## src/rtl/alu_seq_psr_pkg.sv

```systemverilog
// alu_seq_psr_pkg: shared opcodes, PSR bit positions and FSM states
package alu_seq_psr_pkg;
  localparam logic [3:0] OP_ADD = 4'b0000;
  localparam logic [3:0] OP_AND = 4'b0001;
  localparam logic [3:0] OP_OR  = 4'b0010;
  localparam logic [3:0] OP_XOR = 4'b0011;
  localparam logic [3:0] OP_SUB = 4'b0100;
  localparam logic [3:0] OP_MOV = 4'b1000;
  localparam logic [3:0] OP_LSH = 4'b1001;
  localparam logic [3:0] OP_LUI = 4'b1010;
  localparam logic [3:0] OP_MUL = 4'b1011;
  localparam int PSR_C = 0;
  localparam int PSR_L = 1;
  localparam int PSR_F = 2;
  localparam int PSR_Z = 3;
  localparam int PSR_N = 4;
  typedef enum logic [1:0] {S_IDLE, S_SHIFT, S_MUL} state_t;
endpackage

```

## src/rtl/alu_seq_psr_flag_gen.sv

```systemverilog
// alu_flag_gen: combinational {N,Z,F,L,C} flag vector from operands and result
module alu_flag_gen #(
  parameter int WIDTH = 16
) (
  input  logic [WIDTH-1:0] dst,
  input  logic [WIDTH-1:0] src,
  input  logic [WIDTH-1:0] result,
  input  logic             cout,
  input  logic             is_add,
  input  logic             is_sub,
  output logic [4:0]       flags
);
  import alu_seq_psr_pkg::*;
  logic ds, ss, rs;
  assign ds = dst[WIDTH-1];
  assign ss = src[WIDTH-1];
  assign rs = result[WIDTH-1];
  always_comb begin
    flags = '0;
    flags[PSR_Z] = result == '0;
    flags[PSR_L] = dst < src;
    flags[PSR_N] = $signed(dst) < $signed(src);
    flags[PSR_C] = (is_add || is_sub) && cout;
    flags[PSR_F] = is_add ? (ds == ss && rs != ds) : is_sub ? (ds != ss && rs == ss) : 1'b0;
  end
endmodule

```

## src/rtl/alu_seq_psr.sv

```systemverilog
// alu_seq_psr: multi-cycle ALU with registered result/PSR, iterative shifter and multiplier
module alu_seq_psr #(
  parameter int WIDTH = 16,
  parameter int SHW   = $clog2(WIDTH) + 1
) (
  input  logic             clk,
  input  logic             reset,
  input  logic             start,
  input  logic [3:0]       alu_op,
  input  logic             flag_we,
  input  logic [WIDTH-1:0] reg_dst,
  input  logic [WIDTH-1:0] reg_src,
  output logic             ready,
  output logic             busy,
  output logic             done,
  output logic [WIDTH-1:0] alu_result,
  output logic [4:0]       psr
);
  import alu_seq_psr_pkg::*;
  localparam logic [SHW-1:0] CNT_W = SHW'(WIDTH);
  state_t state, state_n;
  logic [SHW-1:0] cnt, amt, mag_raw, mag;
  logic [WIDTH-1:0] work, mplr, acc, dst_q, src_q, sc_result, fin_result, step;
  logic [WIDTH:0] sum, diff;
  logic left, fwe_q, accept, last, go_shift, go_mul;
  logic [4:0] flags;
  assign ready = state == S_IDLE;
  assign busy = !ready;
  assign accept = start && ready;
  assign amt = reg_src[SHW-1:0];
  assign mag_raw = amt[SHW-1] ? -amt : amt;
  assign mag = mag_raw > CNT_W ? CNT_W : mag_raw;
  assign go_shift = accept && alu_op == OP_LSH && mag != '0;
  assign go_mul = accept && alu_op == OP_MUL;
  assign last = cnt == SHW'(1);
  assign sum = {1'b0, reg_dst} + {1'b0, reg_src};
  assign diff = {1'b0, reg_dst} - {1'b0, reg_src};
  assign step = (state == S_MUL || left) ? work << 1 : work >> 1;
  // final multiply iteration folds in the last partial product directly
  assign fin_result = state == S_SHIFT ? step : acc + (mplr[0] ? work : '0);
  always_comb begin
    sc_result = reg_dst;
    case (alu_op)
      OP_ADD: sc_result = sum[WIDTH-1:0];
      OP_SUB: sc_result = diff[WIDTH-1:0];
      OP_AND: sc_result = reg_dst & reg_src;
      OP_OR:  sc_result = reg_dst | reg_src;
      OP_XOR: sc_result = reg_dst ^ reg_src;
      OP_MOV: sc_result = reg_src;
      OP_LUI: sc_result = {reg_src[WIDTH/2-1:0], {(WIDTH/2){1'b0}}};
      default: sc_result = reg_dst;
    endcase
  end
  alu_flag_gen #(.WIDTH(WIDTH)) u_flag_gen (
    .dst    (ready ? reg_dst : dst_q),
    .src    (ready ? reg_src : src_q),
    .result (ready ? sc_result : fin_result),
    .cout   (alu_op == OP_SUB ? diff[WIDTH] : sum[WIDTH]),
    .is_add (ready && alu_op == OP_ADD),
    .is_sub (ready && alu_op == OP_SUB),
    .flags  (flags)
  );
  always_ff @(posedge clk) begin
    if (reset) state <= S_IDLE;
    else state <= state_n;
  end
  always_comb begin
    state_n = state;
    if (ready) state_n = go_shift ? S_SHIFT : go_mul ? S_MUL : S_IDLE;
    else if (last) state_n = S_IDLE;
  end
  always_ff @(posedge clk) begin
    if (reset) begin
      cnt <= '0;
      work <= '0;
      mplr <= '0;
      acc <= '0;
      dst_q <= '0;
      src_q <= '0;
      left <= 1'b0;
      fwe_q <= 1'b0;
      done <= 1'b0;
      alu_result <= '0;
      psr <= '0;
    end else begin
      done <= 1'b0;
      if (accept) begin
        dst_q <= reg_dst;
        src_q <= reg_src;
        fwe_q <= flag_we;
        work <= reg_dst;
        mplr <= reg_src;
        acc <= '0;
        left <= !amt[SHW-1];
        cnt <= go_mul ? CNT_W : mag;
        if (!go_shift && !go_mul) begin
          alu_result <= sc_result;
          done <= 1'b1;
          if (flag_we) psr <= flags;
        end
      end else if (busy) begin
        work <= step;
        cnt <= cnt - SHW'(1);
        mplr <= mplr >> 1;
        if (mplr[0]) acc <= acc + work;
        if (last) begin
          alu_result <= fin_result;
          done <= 1'b1;
          if (fwe_q) psr <= flags;
        end
      end
    end
  end
endmodule

```

## config.mk

```make
export PLATFORM = ihp-sg13g2
export DESIGN_NAME = alu_seq_psr
export DESIGN_NICKNAME = d
export VERILOG_FILES = /design/src/rtl/alu_seq_psr_pkg.sv /design/src/rtl/alu_seq_psr_flag_gen.sv /design/src/rtl/alu_seq_psr.sv
export SDC_FILE = /design/constraint.sdc
export NUM_CORES = 1
export LEC_CHECK = 0
export BUFFER_PORTS_ARGS = -buffer_cell sg13g2_buf_2
export CAP_MARGIN = 20
export CORE_ASPECT_RATIO = 0.5
export CORE_MARGIN = 35
export CORE_UTILIZATION = 36
export CTS_BUF_LIST = sg13g2_buf_8 sg13g2_buf_16
export CTS_CLUSTER_DIAMETER = 50
export DETAILED_ROUTE_END_ITERATION = 6
export GPL_TIMING_DRIVEN = 1
export HOLD_SLACK_MARGIN = 0.12
export PLACE_DENSITY_LB_ADDON = 0.15
export SLEW_MARGIN = 15
export SYNTH_ARGS = -nofsm -noshare
export SYNTH_HDL_FRONTEND = slang
export SYNTH_HIERARCHICAL = 1
export SYNTH_SLANG_ARGS = --single-unit
```

## constraint.sdc

```tcl
create_clock -name clk -period 4.4 [get_ports clk]
set_clock_uncertainty 0.2 [all_clocks]
set_input_delay 0.44 -clock clk [delete_from_list [all_inputs] [get_ports clk]]
set_output_delay 0.44 -clock clk [all_outputs]
set_load 0.01 [all_outputs]
```

After elaboration in Yosys (flattened, before gate mapping)

Cells that the tools add are included.

Add/sub/neg operators: 6
$lt $le $gt $ge: 3
Equality and inequality tests: 18
Multiplexer cells: 37
Bitwise logic cells: 4
Reductions and logical operators: 27

Operators by type and width:

| operator                                              | number |
|---|---|
| two-way mux 16 bit                                    | 14 |
| one-hot mux 16 bit (7 select lines)                   | 1 |
| two-way mux 5 bit                                     | 11 |
| adder 16 bit                                          | 2 |
| < comparator 16 bit                                   | 2 |
| adder 16 x 16 -> 17 bit                               | 1 |
| subtractor 16 x 16 -> 17 bit                          | 1 |
| AND 16 bit                                            | 1 |
| == test 4 bit (second input constant)                 | 4 |
| zero test 16 bit                                      | 1 |
| bitwise OR 16 bit                                     | 1 |
| XOR 16 bit                                            | 1 |
| logical AND 1 bit                                     | 10 |
| == test 4 x 2 -> 1 bit (second input constant)        | 2 |
| two-way mux 2 bit                                     | 4 |
| two-way mux 1 bit                                     | 7 |
| nonzero test 2 bit                                    | 3 |
| == test 5 x 1 -> 1 bit (second input constant)        | 1 |
| greater-than comparator 5 bit (second input constant) | 1 |
| negator 5 bit                                         | 1 |
| AND reduction 5 bit                                   | 1 |
| nonzero test 5 bit                                    | 1 |
| subtractor 5 x 1 -> 5 bit (second input constant)     | 1 |
| == test 4 x 1 -> 1 bit (second input constant)        | 1 |
| other kinds (15)                                      | 22 |

Register bits after elaboration: 111
Output and inout port bits: 24
Logic and storage cells: 107

Logic depth before layout (Yosys ltp)

Gate-level depths: netlist (run 1).

Depth in word-level cells: 13
Gate-level depth with buffers: 20
Gate-level depth less buffers: 18

Modules after synthesis

The synthesis (run 1) kept the hierarchy.

By module, submodules not included:

| module       | times used | cells each | area each (um^2) |
|---|---|---|---|
| alu_seq_psr  | 1          | 1508       | 18687.0 |
| alu_flag_gen | 1          | 100        | 1010.6 |

Least setup slack after synthesis (run 1)

Ideal clock, no wire load.

Kind: input to register
Start: input port reg_src[0]
End: register psr[2]
Setup time: 0.125 ns
Arrival: 2.464 ns
Required time: 4.075 ns
Path slack: 1.611 ns
Stages on the path: 20
Cell sequence: buf_1 > nor2b_1 > o21ai_1 > a22oi_1 > nand4_1 > a21oi_1 > a221oi_1 > buf_1 > nand2_1 > a21oi_1 > or3_1 > nand4_1 > nor3_1 > a221oi_1 > nand2b_1 > mux2_1 > nand2b_1 > o21ai_1 > mux2_1 > nor2b_1

Word-level cells in the longest chain between the ends: 11
Elaborated cells between the ends (all ways): 26
Those cells by class: 3 x add/sub; 1 x order compare; 3 x eq/ne; 12 x mux; 7 x reduce/logical

RTL lines:

| element                                                                 | RTL line                             | RTL |
|---|---|---|
| start, declared                                                         | alu_seq_psr.sv:12                    | `input logic [WIDTH-1:0] reg_src,` |
| subtractor 16 x 16 -> 17 bit or adder 16 x 16 -> 17 bit (tied branches) | alu_seq_psr.sv:37, alu_seq_psr.sv:36 |  |
| one-hot mux 16 bit (7 select lines) (*)                                 | alu_seq_psr.sv:43                    | `case (alu_op)` |
| two-way mux 16 bit (*)                                                  | alu_seq_psr.sv:57                    | `.result (ready ? sc_result : fin_result),` |
| == test 1 bit                                                           | alu_seq_psr_flag_gen.sv:24           | `flags[PSR_F] = is_add ? (ds == ss && rs != ds) : is_sub ? (ds != ss && rs == ss) : 1'b0;` |
| logical AND 1 bit                                                       | alu_seq_psr_flag_gen.sv:24           |  |
| two-way mux 1 bit                                                       | alu_seq_psr_flag_gen.sv:24           |  |
| two-way mux 1 bit (*)                                                   | alu_seq_psr_flag_gen.sv:24           |  |
| named net flags[2]                                                      | alu_seq_psr.sv:26                    | `logic [4:0] flags;` |
| two-way mux 5 bit                                                       | alu_seq_psr.sv:109                   | `if (fwe_q) psr <= flags;` |
| two-way mux 5 bit                                                       | alu_seq_psr.sv:106                   | `if (last) begin` |
| two-way mux 5 bit                                                       | alu_seq_psr.sv:101                   | `end else if (busy) begin` |
| two-way mux 5 bit (*)                                                   | alu_seq_psr.sv:87                    | `if (accept) begin` |
| end signal, assigned                                                    | alu_seq_psr.sv:99                    | `if (flag_we) psr <= flags;` |
| end signal, assigned                                                    | alu_seq_psr.sv:109                   |  |
| end, declared                                                           | alu_seq_psr.sv:17                    | `output logic [4:0] psr` |

Mark *: on every way through the listed nets, which the timed path passes. The rest lies on a longest branch. The select of a mux whose other input is x is not followed.
A chain may end at the register's enable or synchronous reset.

Worst setup path in the final report (run 1)

Start: input port reg_src[4]
End: register psr[2]

Same word-level chain as after synthesis.

==> results of run 1 <==
==> state kept, by name (all words and copies together) (netlist names), 5 cells and up <==
signal,flops
mplr,16
dst_q,16
psr,5
acc,16
work,16
src_q,16
alu_result,16
cnt,5
==> how the worst min path moves through the flow <==
stage	to	slack, ns	depth (start not counted)
finish	src_q[3]$_SDFFE_PP0P_	0.11	2
global route	src_q[3]$_SDFFE_PP0P_	0.14	2
CTS	alu_result[12]$_SDFFE_PP0P_	0.12	2
detailed placement	dst_q[1]$_SDFFE_PP0P_	0.09	2
global placement	alu_result[13]$_SDFFE_PP0P_	0.09	2
floorplan	dst_q[0]$_SDFFE_PP0P_	0.08	2
==> power breakdown <==
group          internal, mW  total, mW  switching (mW)
logic                 0.232      0.586           0.354
registers              1.44       1.47          0.0273
clock network         0.559      0.891           0.330
total                  2.23       2.94           0.711
==> worst min-delay path, delay by kind of cell (launching register included) <==
kind | cells | cell delay [ns]
and+or+nand+nor | 1 | 0.04
DFF | 1 | 0.17
AOI/OAI and AO/OA | 1 | 0.06
==> metrics by stage <==
stage          setup slack, ns  hold slack (ns)  std cells  cell area [um^2]   util
6_report                  1.04            0.112       1833             22200  0.413
5_1_grt                  0.807            0.136       1833             22200  0.413
4_1_cts                   1.12            0.120       1833             22200  0.413
3_5_place_dp             0.865           0.0919       1769             20700  0.385
3_3_place_gp              1.02           0.0872       1769             20700  0.385
2_1_floorplan             1.61           0.0778       1718             20500      -
==> final cells by class <==
| type | count | share of cell area |
|---|---|---|
| Tie cell | 111 | 0.0362 |
| Sequential cell | 111 | 0.245 |
| Timing Repair Buffer | 258 | 0.108 |
| Clock inverter | 1 | 0.000245 |
| Multi-Input combinational cell | 1281 | 0.563 |
| Clock buffer | 17 | 0.0347 |
| Inverter | 54 | 0.0133 |
==> cells in the final DEF (no fill, tap or decap), drive strengths merged, types with 46 or more instances in the layout <==
master,instances
nand2b,59
dfrbpq,111
dlygate4sd3,46
mux2,58
buf,229
nor3,59
nor2,185
inv,55
xnor2,57
nand2,232
a21oi,127
o21ai,181
nor2b,46
tiehi,111
==> metal layers <==
layer | wire, um | vias to the layer above | share of wire
Metal1 | - | 5921 | -
Metal2 | 25900 | 5336 | 0.50
Metal3 | 24100 | 348 | 0.47
Metal4 | 1750 | 2 | 0.034
Metal5 | 17 | - | 0.00033
==> cells by family (layout without fill, tap and decap cells) <==
kind of cell    Yosys count  count (layout)  share of synthesized area
compound gates          399             399                      0.201
xor+xnor                 83              83                     0.0612
buf+inv                 215             330                     0.0888
flops                   111             111                      0.276
mux                      58              58                     0.0535
other cells               1             111                   0.000368
simple gates            741             741                      0.319
==> impl_metrics.csv, run 1 <==
group,metric,value,unit
synth,yosys_most_used_dff,"sg13g2_dfrbpq_1",
cts,clock_tree.buffer_depth,2,
cts,postCtsSetupRepairBufs,0,
cts,ctsHtreeMaxLevel,4,
timing,rsz0062_at_grt,"false",
placed_design,gp_congestion,0.477,
floorplanning,chipHeight,235,um
global_route,groute.layer.metal4.usage,0,
critical_path,crit_path_max_fanout,7,
critical_path,source_of_the_worst_register_to_register_timing_path,"work[7]$_SDFFE_PP0P_",
cts,clock_latency,0.23,ns
run_status,violations,"max-fanout violations",
synth,synth_area_leaders,"sg13g2_dfrbpq_1, sg13g2_nand2_1, sg13g2_o21ai_1",
timing,maxSlewHeadroom,0.733,
cts,root_buffer,"sg13g2_buf_16",
finish,antennaDiodeCount,0,
synth,post-synth-top-area-cell,"sg13g2_dfrbpq_1",
floorplanning,fp-row-count,43,
routing,routed_wirelength,51.8,mm
routing,viasPerCell,6.33,
global_route,grt-ovfl-total,0,
timing,setup_viol,0,
timing,timing.fmax,0.298,GHz
finish,multi_input_gate_area_in_the_final_layout,12500,um^2
power_and_ir_drop,power.ir.vdd_worst,3780,uV
job,max-cap-violations,0,
placed_design,portBuffers,63,
synth,synthMostInstantiatedCell,"sg13g2_nand2_1",
cts,hold_buffers,46,
critical_path,r2r.worst_path.cells,16,
cts,cts_tree,"done",
routing,drt-wirelength-per-cell,28.3,um
global_route,global_router_s_overall_resource_usage,0.0710,
global_route,globalRoutemetal2Util,0.168,
global_route,use_metal3,0.120,
timing,finalSetupTns,0,ns
timing,fin_crit,3.36,ns
global_route,number_of_antenna_violations_at_the_first_check_in_global_routing,0,
critical_path,worst_path_dominant_cell_family,"simple AND/OR/NAND/NOR gates",
timing,drv_fanout,1,
run_status,outcome,"finished with violations",
power_and_ir_drop,cellLeakagePower,2040,nW
critical_path,worst_path_max_delay_cell,"sg13g2_a221oi_1",
timing,drv_slew,0,
critical_path,timing.critical_path.depth,20,
floorplanning,core_area,53800,um^2
min_path,launch_instance_of_the_worst_min_delay_path,"src_q[3]$_SDFFE_PP0P_",
placed_design,hpwlAfterDp,41.8,mm
critical_path,worst_r2r_endpoint,"psr[3]$_SDFFE_PP0P_",
synth,postSynthCellCount,1608,
floorplanning,floorplan.initialDensity,0.366,
floorplanning,die_area,94400,um^2
routing,drt_first_iter_violations,727,
cts,count_of_cells_resized_by_post_cts_repair,0,
finish,layout.nets,1874,
cts,tritoncts.num_buffers,17,
critical_path,critPathMaxStageDelay,0.32,ns
timing,worst_pin_slew,0.670,ns
critical_path,crit_buf_inv,4,
routing,vias,11607,
critical_path,r2r_slack,1.39,ns
critical_path,startpoint,"reg_src[4]",
floorplanning,tap-cell-count,0,
global_route,grt_first_pass_wirelength,78.9,mm
critical_path,crit_path_end_kind,"register",
power_and_ir_drop,p_per_area,132,nW/um^2
cts,numClockSinks,111,
synth,synth_warnings,4,
critical_path,critical_path_arrival,3.27,ns
critical_path,cp_common_cell,"sg13g2_a221oi_1",
critical_path,crit_path_end,"psr[2]$_SDFFE_PP0P_",
synth,syn_area_per_cell,12.3,um^2
cts,clk_transition_reported_paths,0.03,ns
global_route,grt_start_max_net_pins,17,
synth,ys_ff_latch,111,
finish,seqCellArea,5440,um^2
floorplanning,die_w,401,um
finish,post_route_cells_drive_above_1_share,0.0518,
finish,layout_fillers,3531,
global_route,grt.busiest_layer,"Metal2",
routing,router_iterations_before_antenna_repair,5,
finish,area_overhead_vs_synth,12.8,%
synth,ys_types,40,
global_route,vias_in_the_first_global_route,11364,
synth,syn-cell-area,19700,um^2
critical_path,setup.worst_path.start_class,"input port",
routing,detail_route.drc_violations,0,
floorplanning,top_ports,64,
synth,synth.top_cells.by_count,"sg13g2_nand2_1, sg13g2_nor2_1, sg13g2_o21ai_1",
critical_path,ordered_cell_list_for_the_critical_path,"buf_2, buf_1, buf_1, inv_1, a221oi_1, a21oi_1, nand4_1, nand3_1, a221oi_1, nor2_1, mux2_1, and2_1, nor3_1, a221oi_1, nand2b_1, o21ai_1, nand2_1, o21ai_1, mux2_1, nor2b_1",
timing,final.period_utilization,0.763,
synth,ys_seq_area_frac,0.276,
critical_path,setup.worst_path.class,"input port to register",
power_and_ir_drop,post-layout-total-power,2.94,mW
critical_path,critPathRequiredTime,4.31,ns
synth,yosys.area.top_type_share,0.276,
timing,fin_hold_viols,0,
min_path,hold_path.class,"register to register",
routing,route.antenna.remaining_nets,0,
Note: power is estimated with default switching activity, not from simulation.
==> inputs of run 2 (changes only) <==
==> constraint.sdc (replaced) <==
create_clock -name clk -period 3.4 [get_ports clk]
set_clock_uncertainty 0.2 [all_clocks]
set_input_delay 0.34 -clock clk [delete_from_list [all_inputs] [get_ports clk]]
set_output_delay 0.34 -clock clk [all_outputs]
set_load 0.01 [all_outputs]
==> impl_metrics.csv, run 2 (synthesized netlist as in run 1, its figures left out) <==
group,metric,value,unit
run_status,outcome,"finished with violations",
run_status,violations,"max-fanout violations",
timing,fin_hold_viols,0,
job,max-cap-violations,0,
power_and_ir_drop,power.sequential.fraction,0.496,
critical_path,source_of_the_worst_register_to_register_timing_path,"acc[6]$_SDFFE_PP0P_",
routing,drt-wirelength-per-cell,27.8,um
finish,most_common_library_cell_in_the_layout_ignoring_fill_and_taps,"sg13g2_nand2_1",
floorplanning,die_area,94400,um^2
global_route,global_router_s_overall_resource_usage,0.0714,
routing,routed_wirelength,51.9,mm
critical_path,setup.worst_path.start_class,"input port",
critical_path,critical_path_arrival,3.07,ns
routing,route.antenna.remaining_nets,0,
finish,layout.cells.most_common_list,"sg13g2_nand2_1, sg13g2_nor2_1, sg13g2_o21ai_1",
floorplanning,tap-cell-count,0,
min_path,hold_path_stages,2,
floorplanning,fp-row-count,43,
cts,cts_tree,"done",
timing,setup_viol,0,
global_route,grt_start_max_net_pins,17,
floorplanning,core_area,53800,um^2
routing,drt_first_iter_violations,666,
timing,maxSlewHeadroom,0.746,
floorplanning,chipHeight,235,um
critical_path,ordered_cell_list_for_the_critical_path,"dlygate4sd3_1, buf_2, nor2b_1, o21ai_1, a22oi_1, nand4_1, buf_4, buf_1, a22oi_1, a221oi_1, buf_2, nand2_1, a21oi_2, or3_1, nand4_1, nor3_2, a221oi_1, nand2b_1, o21ai_1, nand2_1, o21ai_1, mux2_1, nor2b_1",
routing,drt-metal2-wl,26.0,mm
finish,multi_input_gate_area_in_the_final_layout,12500,um^2
global_route,number_of_antenna_violations_at_the_first_check_in_global_routing,0,
finish,area_overhead_vs_synth,15.2,%
timing,final.period_utilization,0.933,
routing,metal3WireLength,24.1,mm
critical_path,r2r.worst_path.cells,16,
global_route,vias_in_the_first_global_route,11452,
power_and_ir_drop,internal_power,2.90,mW
timing,drv_slew,0,
timing,fin_crit,3.17,ns
finish,layout.nets,1911,
critical_path,worst_path_max_delay_cell,"sg13g2_dlygate4sd3_1",
cts,numClockSinks,111,
timing,finalSetupTns,0,ns
routing,router_iterations_before_antenna_repair,5,
critical_path,crit_path_end_kind,"register",
power_and_ir_drop,relative_contribution_of_the_clock_network_to_total_power,0.299,
critical_path,startpoint,"reg_dst[0]",
floorplanning,die_w,401,um
critical_path,setup.worst_path.class,"input port to register",
routing,routed-wl-metal4,1.82,mm
cts,ctsHtreeMaxLevel,4,
critical_path,critPathRequiredTime,3.30,ns
cts,clock_tree.buffer_depth,2,
critical_path,critPathMaxStageDelay,0.35,ns
global_route,grt-ovfl-total,0,
power_and_ir_drop,cellLeakagePower,2030,nW
power_and_ir_drop,comb_power_frac,0.204,
cts,clk_transition_reported_paths,0.03,ns
timing,fin_hold_ws,0.119,ns
floorplanning,top_ports,64,
critical_path,crit_path_max_fanout,5,
placed_design,hpwlAfterDp,41.9,mm
routing,detail_route.drc_violations,0,
cts,tritoncts.num_buffers,17,
power_and_ir_drop,p_per_area,169,nW/um^2
finish,layout_fillers,3506,
power_and_ir_drop,swShare,0.240,
routing,viasPerCell,6.29,
critical_path,cp_common_cell,"sg13g2_o21ai_1",
finish,seqCellArea,5440,um^2
placed_design,gp_congestion,0.471,
cts,root_buffer,"sg13g2_buf_16",
routing,vias,11754,
timing,rsz0062_at_grt,"false",
power_and_ir_drop,switching_power,0.920,mW
global_route,grt_first_pass_wirelength,79.4,mm
timing,worst_pin_slew,0.638,ns
timing,drv_fanout,1,
power_and_ir_drop,power.ir.vdd_worst,9070,uV
floorplanning,floorplan.initialDensity,0.366,
placed_design,portBuffers,63,
min_path,hold_path.class,"register to register",
cts,clock_latency,0.23,ns
finish,antennaDiodeCount,0,
finish,post_route_cells_drive_above_1_share,0.0567,
min_path,launch_instance_of_the_worst_min_delay_path,"alu_result[12]$_SDFFE_PP0P_",
timing,timing.fmax,0.315,GHz
-- run 2: cell types whose count changed in the layout (fill, tap and decap cells not counted) --
cell | previous run | this run
sg13g2_nor3_1 | 57 | 56
sg13g2_nor3_2 | 2 | 3
sg13g2_buf_2 | 63 | 69
sg13g2_nor2_2 | 1 | 2
sg13g2_buf_4 | 0 | 1
sg13g2_nor2_1 | 184 | 183
sg13g2_a21oi_2 | 1 | 3
sg13g2_dlygate4sd3_1 | 46 | 64
sg13g2_buf_1 | 149 | 161
sg13g2_a21oi_1 | 126 | 124
-- run 2: what timing repair did --
| action | in CTS | in global routing |
|---|---|---|
| resized for setup | 0 | 5 |
| hold buffers | 64 | 0 |
| setup buffers | 0 | 12 |
| endpoints found under the setup margin | 0 | 2 |
| hold endpoints to repair | 45 | 0 |
-- run 2: final timing paths --
kind	endpoint	slack, ns
setup / recovery	psr[2]$_SDFFE_PP0P_	0.23
hold / removal	alu_result[12]$_SDFFE_PP0P_	0.12
setup reg to reg	psr[3]$_SDFFE_PP0P_	0.36
hold reg to reg	alu_result[12]$_SDFFE_PP0P_	0.12
-- run 2: final cells by class --
cell class / instances / share of cell area
multi-input combinational: 1281 / 0.552
sequential: 111 / 0.240
timing repair buffer: 295 / 0.126
tie: 111 / 0.0355
clock buffer: 17 / 0.0340
inverter: 54 / 0.0130
clock inverter: 1 / 0.000240
-- run 2: metal layers --
metal / GRT usage / vias to the layer above / part of all wire
Metal5: 0 / - / 0.0012
Metal1: - / 5984 / -
Metal3: 0.122 / 365 / 0.46
Metal2: 0.168 / 5397 / 0.50
Metal4: 0 / 8 / 0.035
-- run 2: metrics by stage --
step           total power [mW]  instance area (um^2)  utilization  cells  setup slack [ns]
6_report                   3.83                 22700        0.422   1870             0.228
4_1_cts                    3.83                 22600        0.420   1858            0.0767
3_5_place_dp               2.62                 20800        0.386   1776             0.172
5_1_grt                    3.99                 22700        0.422   1870            0.0333
2_1_floorplan              2.43                 20500            -   1718             0.711
3_3_place_gp               2.61                 20800        0.386   1776             0.272
-- run 2: power by group through the flow --
stage	logic (mW)	clock network, mW	registers, mW
5_1_grt	0.866	1.22	1.90
3_3_place_gp	0.698	0	1.91
3_5_place_dp	0.707	0	1.92
6_report	0.782	1.15	1.90
2_1_floorplan	0.530	0	1.90
4_1_cts	0.765	1.17	1.90
-- run 2: worst max-delay path, delay by kind of cell --
family	cells	cell delay (ns)
AOI/OAI and AO/OA	8	0.96
and+or+nand+nor	9	0.87
buffers and inverters	5	0.77
muxes	1	0.11
==> inputs of run 3 (changes only) <==
--- a/config.mk
+++ b/config.mk
@@ -7,6 +7,8 @@
 export LEC_CHECK = 0
 export BUFFER_PORTS_ARGS = -buffer_cell sg13g2_buf_2
 export CAP_MARGIN = 20
+export CELL_PAD_IN_SITES_DETAIL_PLACEMENT = 0
+export CELL_PAD_IN_SITES_GLOBAL_PLACEMENT = 1
 export CORE_ASPECT_RATIO = 0.5
 export CORE_MARGIN = 35
 export CORE_UTILIZATION = 36
==> impl_metrics.csv, run 3 (synthesized netlist as in run 1, its figures left out) <==
group,metric,value,unit
power_and_ir_drop,power.ir.vdd_worst,5400,uV
finish,layout.cells.most_common_list,"sg13g2_nand2_1, sg13g2_nor2_1, sg13g2_o21ai_1",
power_and_ir_drop,p_per_area,169,nW/um^2
critical_path,crit_path_end_kind,"register",
placed_design,preCtsSetupSlack,0.164,ns
finish,layout.cell_area.non_filler,22500,um^2
placed_design,gp_congestion,0.481,
floorplanning,die_area,94400,um^2
routing,detail_route.drc_violations,0,
floorplanning,floorplan.initialDensity,0.366,
routing,metal3WireLength,24.9,mm
critical_path,setup.worst_path.class,"input port to register",
routing,drt_first_iter_violations,556,
finish,post_route_cells_drive_above_1_share,0.0566,
timing,fin_hold_viols,0,
cts,clk_transition_reported_paths,0.03,ns
global_route,number_of_antenna_violations_at_the_first_check_in_global_routing,0,
timing,setup_viol,0,
routing,routed_wirelength,53.1,mm
timing,drv_fanout,1,
timing,final.period_utilization,0.956,
global_route,grt_first_pass_wirelength,80.6,mm
placed_design,placed_cell_area,20700,um^2
finish,layout_fillers,3542,
routing,vias,11536,
power_and_ir_drop,relative_contribution_of_the_clock_network_to_total_power,0.299,
floorplanning,core_area,53800,um^2
placed_design,portBuffers,63,
global_route,grt-ovfl-total,0,
cts,clock_latency,0.23,ns
cts,cts_tree,"done",
min_path,hold_path_stages,2,
cts,ctsHtreeMaxLevel,4,
critical_path,crit_path_max_fanout,7,
timing,timing.fmax,0.308,GHz
power_and_ir_drop,cellLeakagePower,2020,nW
global_route,vias_in_the_first_global_route,11552,
power_and_ir_drop,post-layout-total-power,3.81,mW
cts,clock_tree.buffer_depth,2,
floorplanning,chipHeight,235,um
run_status,outcome,"finished with violations",
power_and_ir_drop,power.sequential.fraction,0.499,
min_path,hold_path.class,"register to register",
floorplanning,die_w,401,um
power_and_ir_drop,swShare,0.240,
run_status,violations,"max-fanout violations",
floorplanning,fp-row-count,43,
routing,viasPerCell,6.22,
finish,antennaDiodeCount,0,
power_and_ir_drop,switching_power,0.913,mW
finish,area_overhead_vs_synth,14.1,%
routing,routed-wl-metal4,1.69,mm
routing,router_iterations_before_antenna_repair,5,
timing,worst_pin_slew,0.572,ns
routing,drt-metal2-wl,26.5,mm
timing,fin_hold_ws,0.111,ns
floorplanning,tap-cell-count,0,
cts,numClockSinks,111,
timing,drv_slew,0,
routing,drt-wirelength-per-cell,28.6,um
power_and_ir_drop,comb_power_frac,0.203,
job,max-cap-violations,0,
finish,layout.nets,1895,
cts,tritoncts.num_buffers,17,
cts,root_buffer,"sg13g2_buf_16",
critical_path,critical_path_arrival,3.16,ns
placed_design,hpwlAfterDp,42.9,mm
timing,layout_setup_ws,0.149,ns
critical_path,setup.worst_path.start_class,"input port",
finish,most_common_library_cell_in_the_layout_ignoring_fill_and_taps,"sg13g2_nand2_1",
critical_path,critPathRequiredTime,3.31,ns
critical_path,r2r.worst_path.cells,16,
timing,fin_crit,3.25,ns
floorplanning,top_ports,64,
timing,maxSlewHeadroom,0.772,
power_and_ir_drop,internal_power,2.89,mW
global_route,global_router_s_overall_resource_usage,0.0729,
global_route,grt_start_max_net_pins,17,
routing,route.antenna.remaining_nets,0,
run 3: cell types whose count changed in the layout (fill, tap and decap cells not counted):
cell / before / now
sg13g2_dlygate4sd3_1: 64 / 54
sg13g2_buf_1: 161 / 154
sg13g2_a21oi_1: 124 / 126
sg13g2_a21oi_2: 3 / 1
sg13g2_buf_2: 69 / 70
sg13g2_nor2_1: 183 / 182
sg13g2_nor2_2: 2 / 3
sg13g2_nor3_1: 56 / 57
sg13g2_nor3_2: 3 / 2
run 3: routing by layer:
| metal | up-vias | share of wire | global-route usage |
|---|---|---|---|
| Metal1 | 5946 | - | - |
| Metal2 | 5305 | 0.50 | 0.169 |
| Metal3 | 283 | 0.47 | 0.126 |
| Metal4 | 2 | 0.032 | 0.000492 |
| Metal5 | - | 0.00026 | 0 |
run 3: through the flow:
| step | TNS (ns) | std cells | util |
|---|---|---|---|
| CTS | 0 | 1844 | 0.416 |
| global placement | 0 | 1772 | 0.385 |
| global route | -0.00148 | 1854 | 0.418 |
| detailed placement | 0 | 1772 | 0.385 |
| floorplan | 0 | 1718 | - |
| finish | 0 | 1854 | 0.418 |
run 3: area by class of cell:
cell class              instances  area, um^2  area share
repair buffers                279        2650       0.118
inverters                      54         296      0.0132
multi-input cells            1281       12500       0.557
clock buffers                  17         771      0.0343
flip-flops and latches        111        5440       0.242
clock inverters                 1        5.44    0.000242
tie cells                     111         806      0.0358
run 3: critical path, stage by stage:
cell,delay [ns]
sg13g2_dlygate4sd3_1,0.36
sg13g2_buf_2,0.11
sg13g2_nor2b_1,0.08
sg13g2_o21ai_1,0.23
sg13g2_a22oi_1,0.16
sg13g2_nand4_1,0.07
sg13g2_buf_4,0.11
sg13g2_a21oi_1,0.08
sg13g2_a221oi_1,0.16
sg13g2_buf_2,0.13
sg13g2_nand2_1,0.06
sg13g2_a21oi_1,0.14
sg13g2_or3_1,0.12
sg13g2_nand4_1,0.14
sg13g2_nor3_1,0.13
sg13g2_a221oi_1,0.11
sg13g2_nand2b_1,0.14
sg13g2_o21ai_1,0.10
sg13g2_nand2_1,0.07
sg13g2_o21ai_1,0.11
sg13g2_mux2_1,0.12
sg13g2_nor2b_1,0.08
run 3: path summary, 6_finish.rpt:
kind                           endpoint             startpoint  slack, ns
setup reg to reg    psr[3]$_SDFFE_PP0P_    acc[6]$_SDFFE_PP0P_       0.38
setup / recovery    psr[2]$_SDFFE_PP0P_             reg_src[0]       0.15
hold / removal    src_q[3]$_SDFFE_PP0P_  src_q[3]$_SDFFE_PP0P_       0.11
hold reg to reg   src_q[3]$_SDFFE_PP0P_  src_q[3]$_SDFFE_PP0P_       0.11
run 3: what timing repair did:
action                                 CTS  global route
setup endpoints to repair                0             2
setup buffers                            0            10
hold buffers                            54             0
resized for setup                        0             3
endpoints found under the hold margin   42             0
run 3: power groups by stage:
| stage | registers (mW) | clock network [mW] | logic [mW] |
|---|---|---|---|
| after floorplan | 1.90 | 0 | 0.530 |
| after global placement | 1.91 | 0 | 0.704 |
| after detailed placement | 1.92 | 0 | 0.712 |
| after CTS | 1.90 | 1.17 | 0.759 |
| after global routing | 1.91 | 1.22 | 0.858 |
| final | 1.90 | 1.14 | 0.773 |
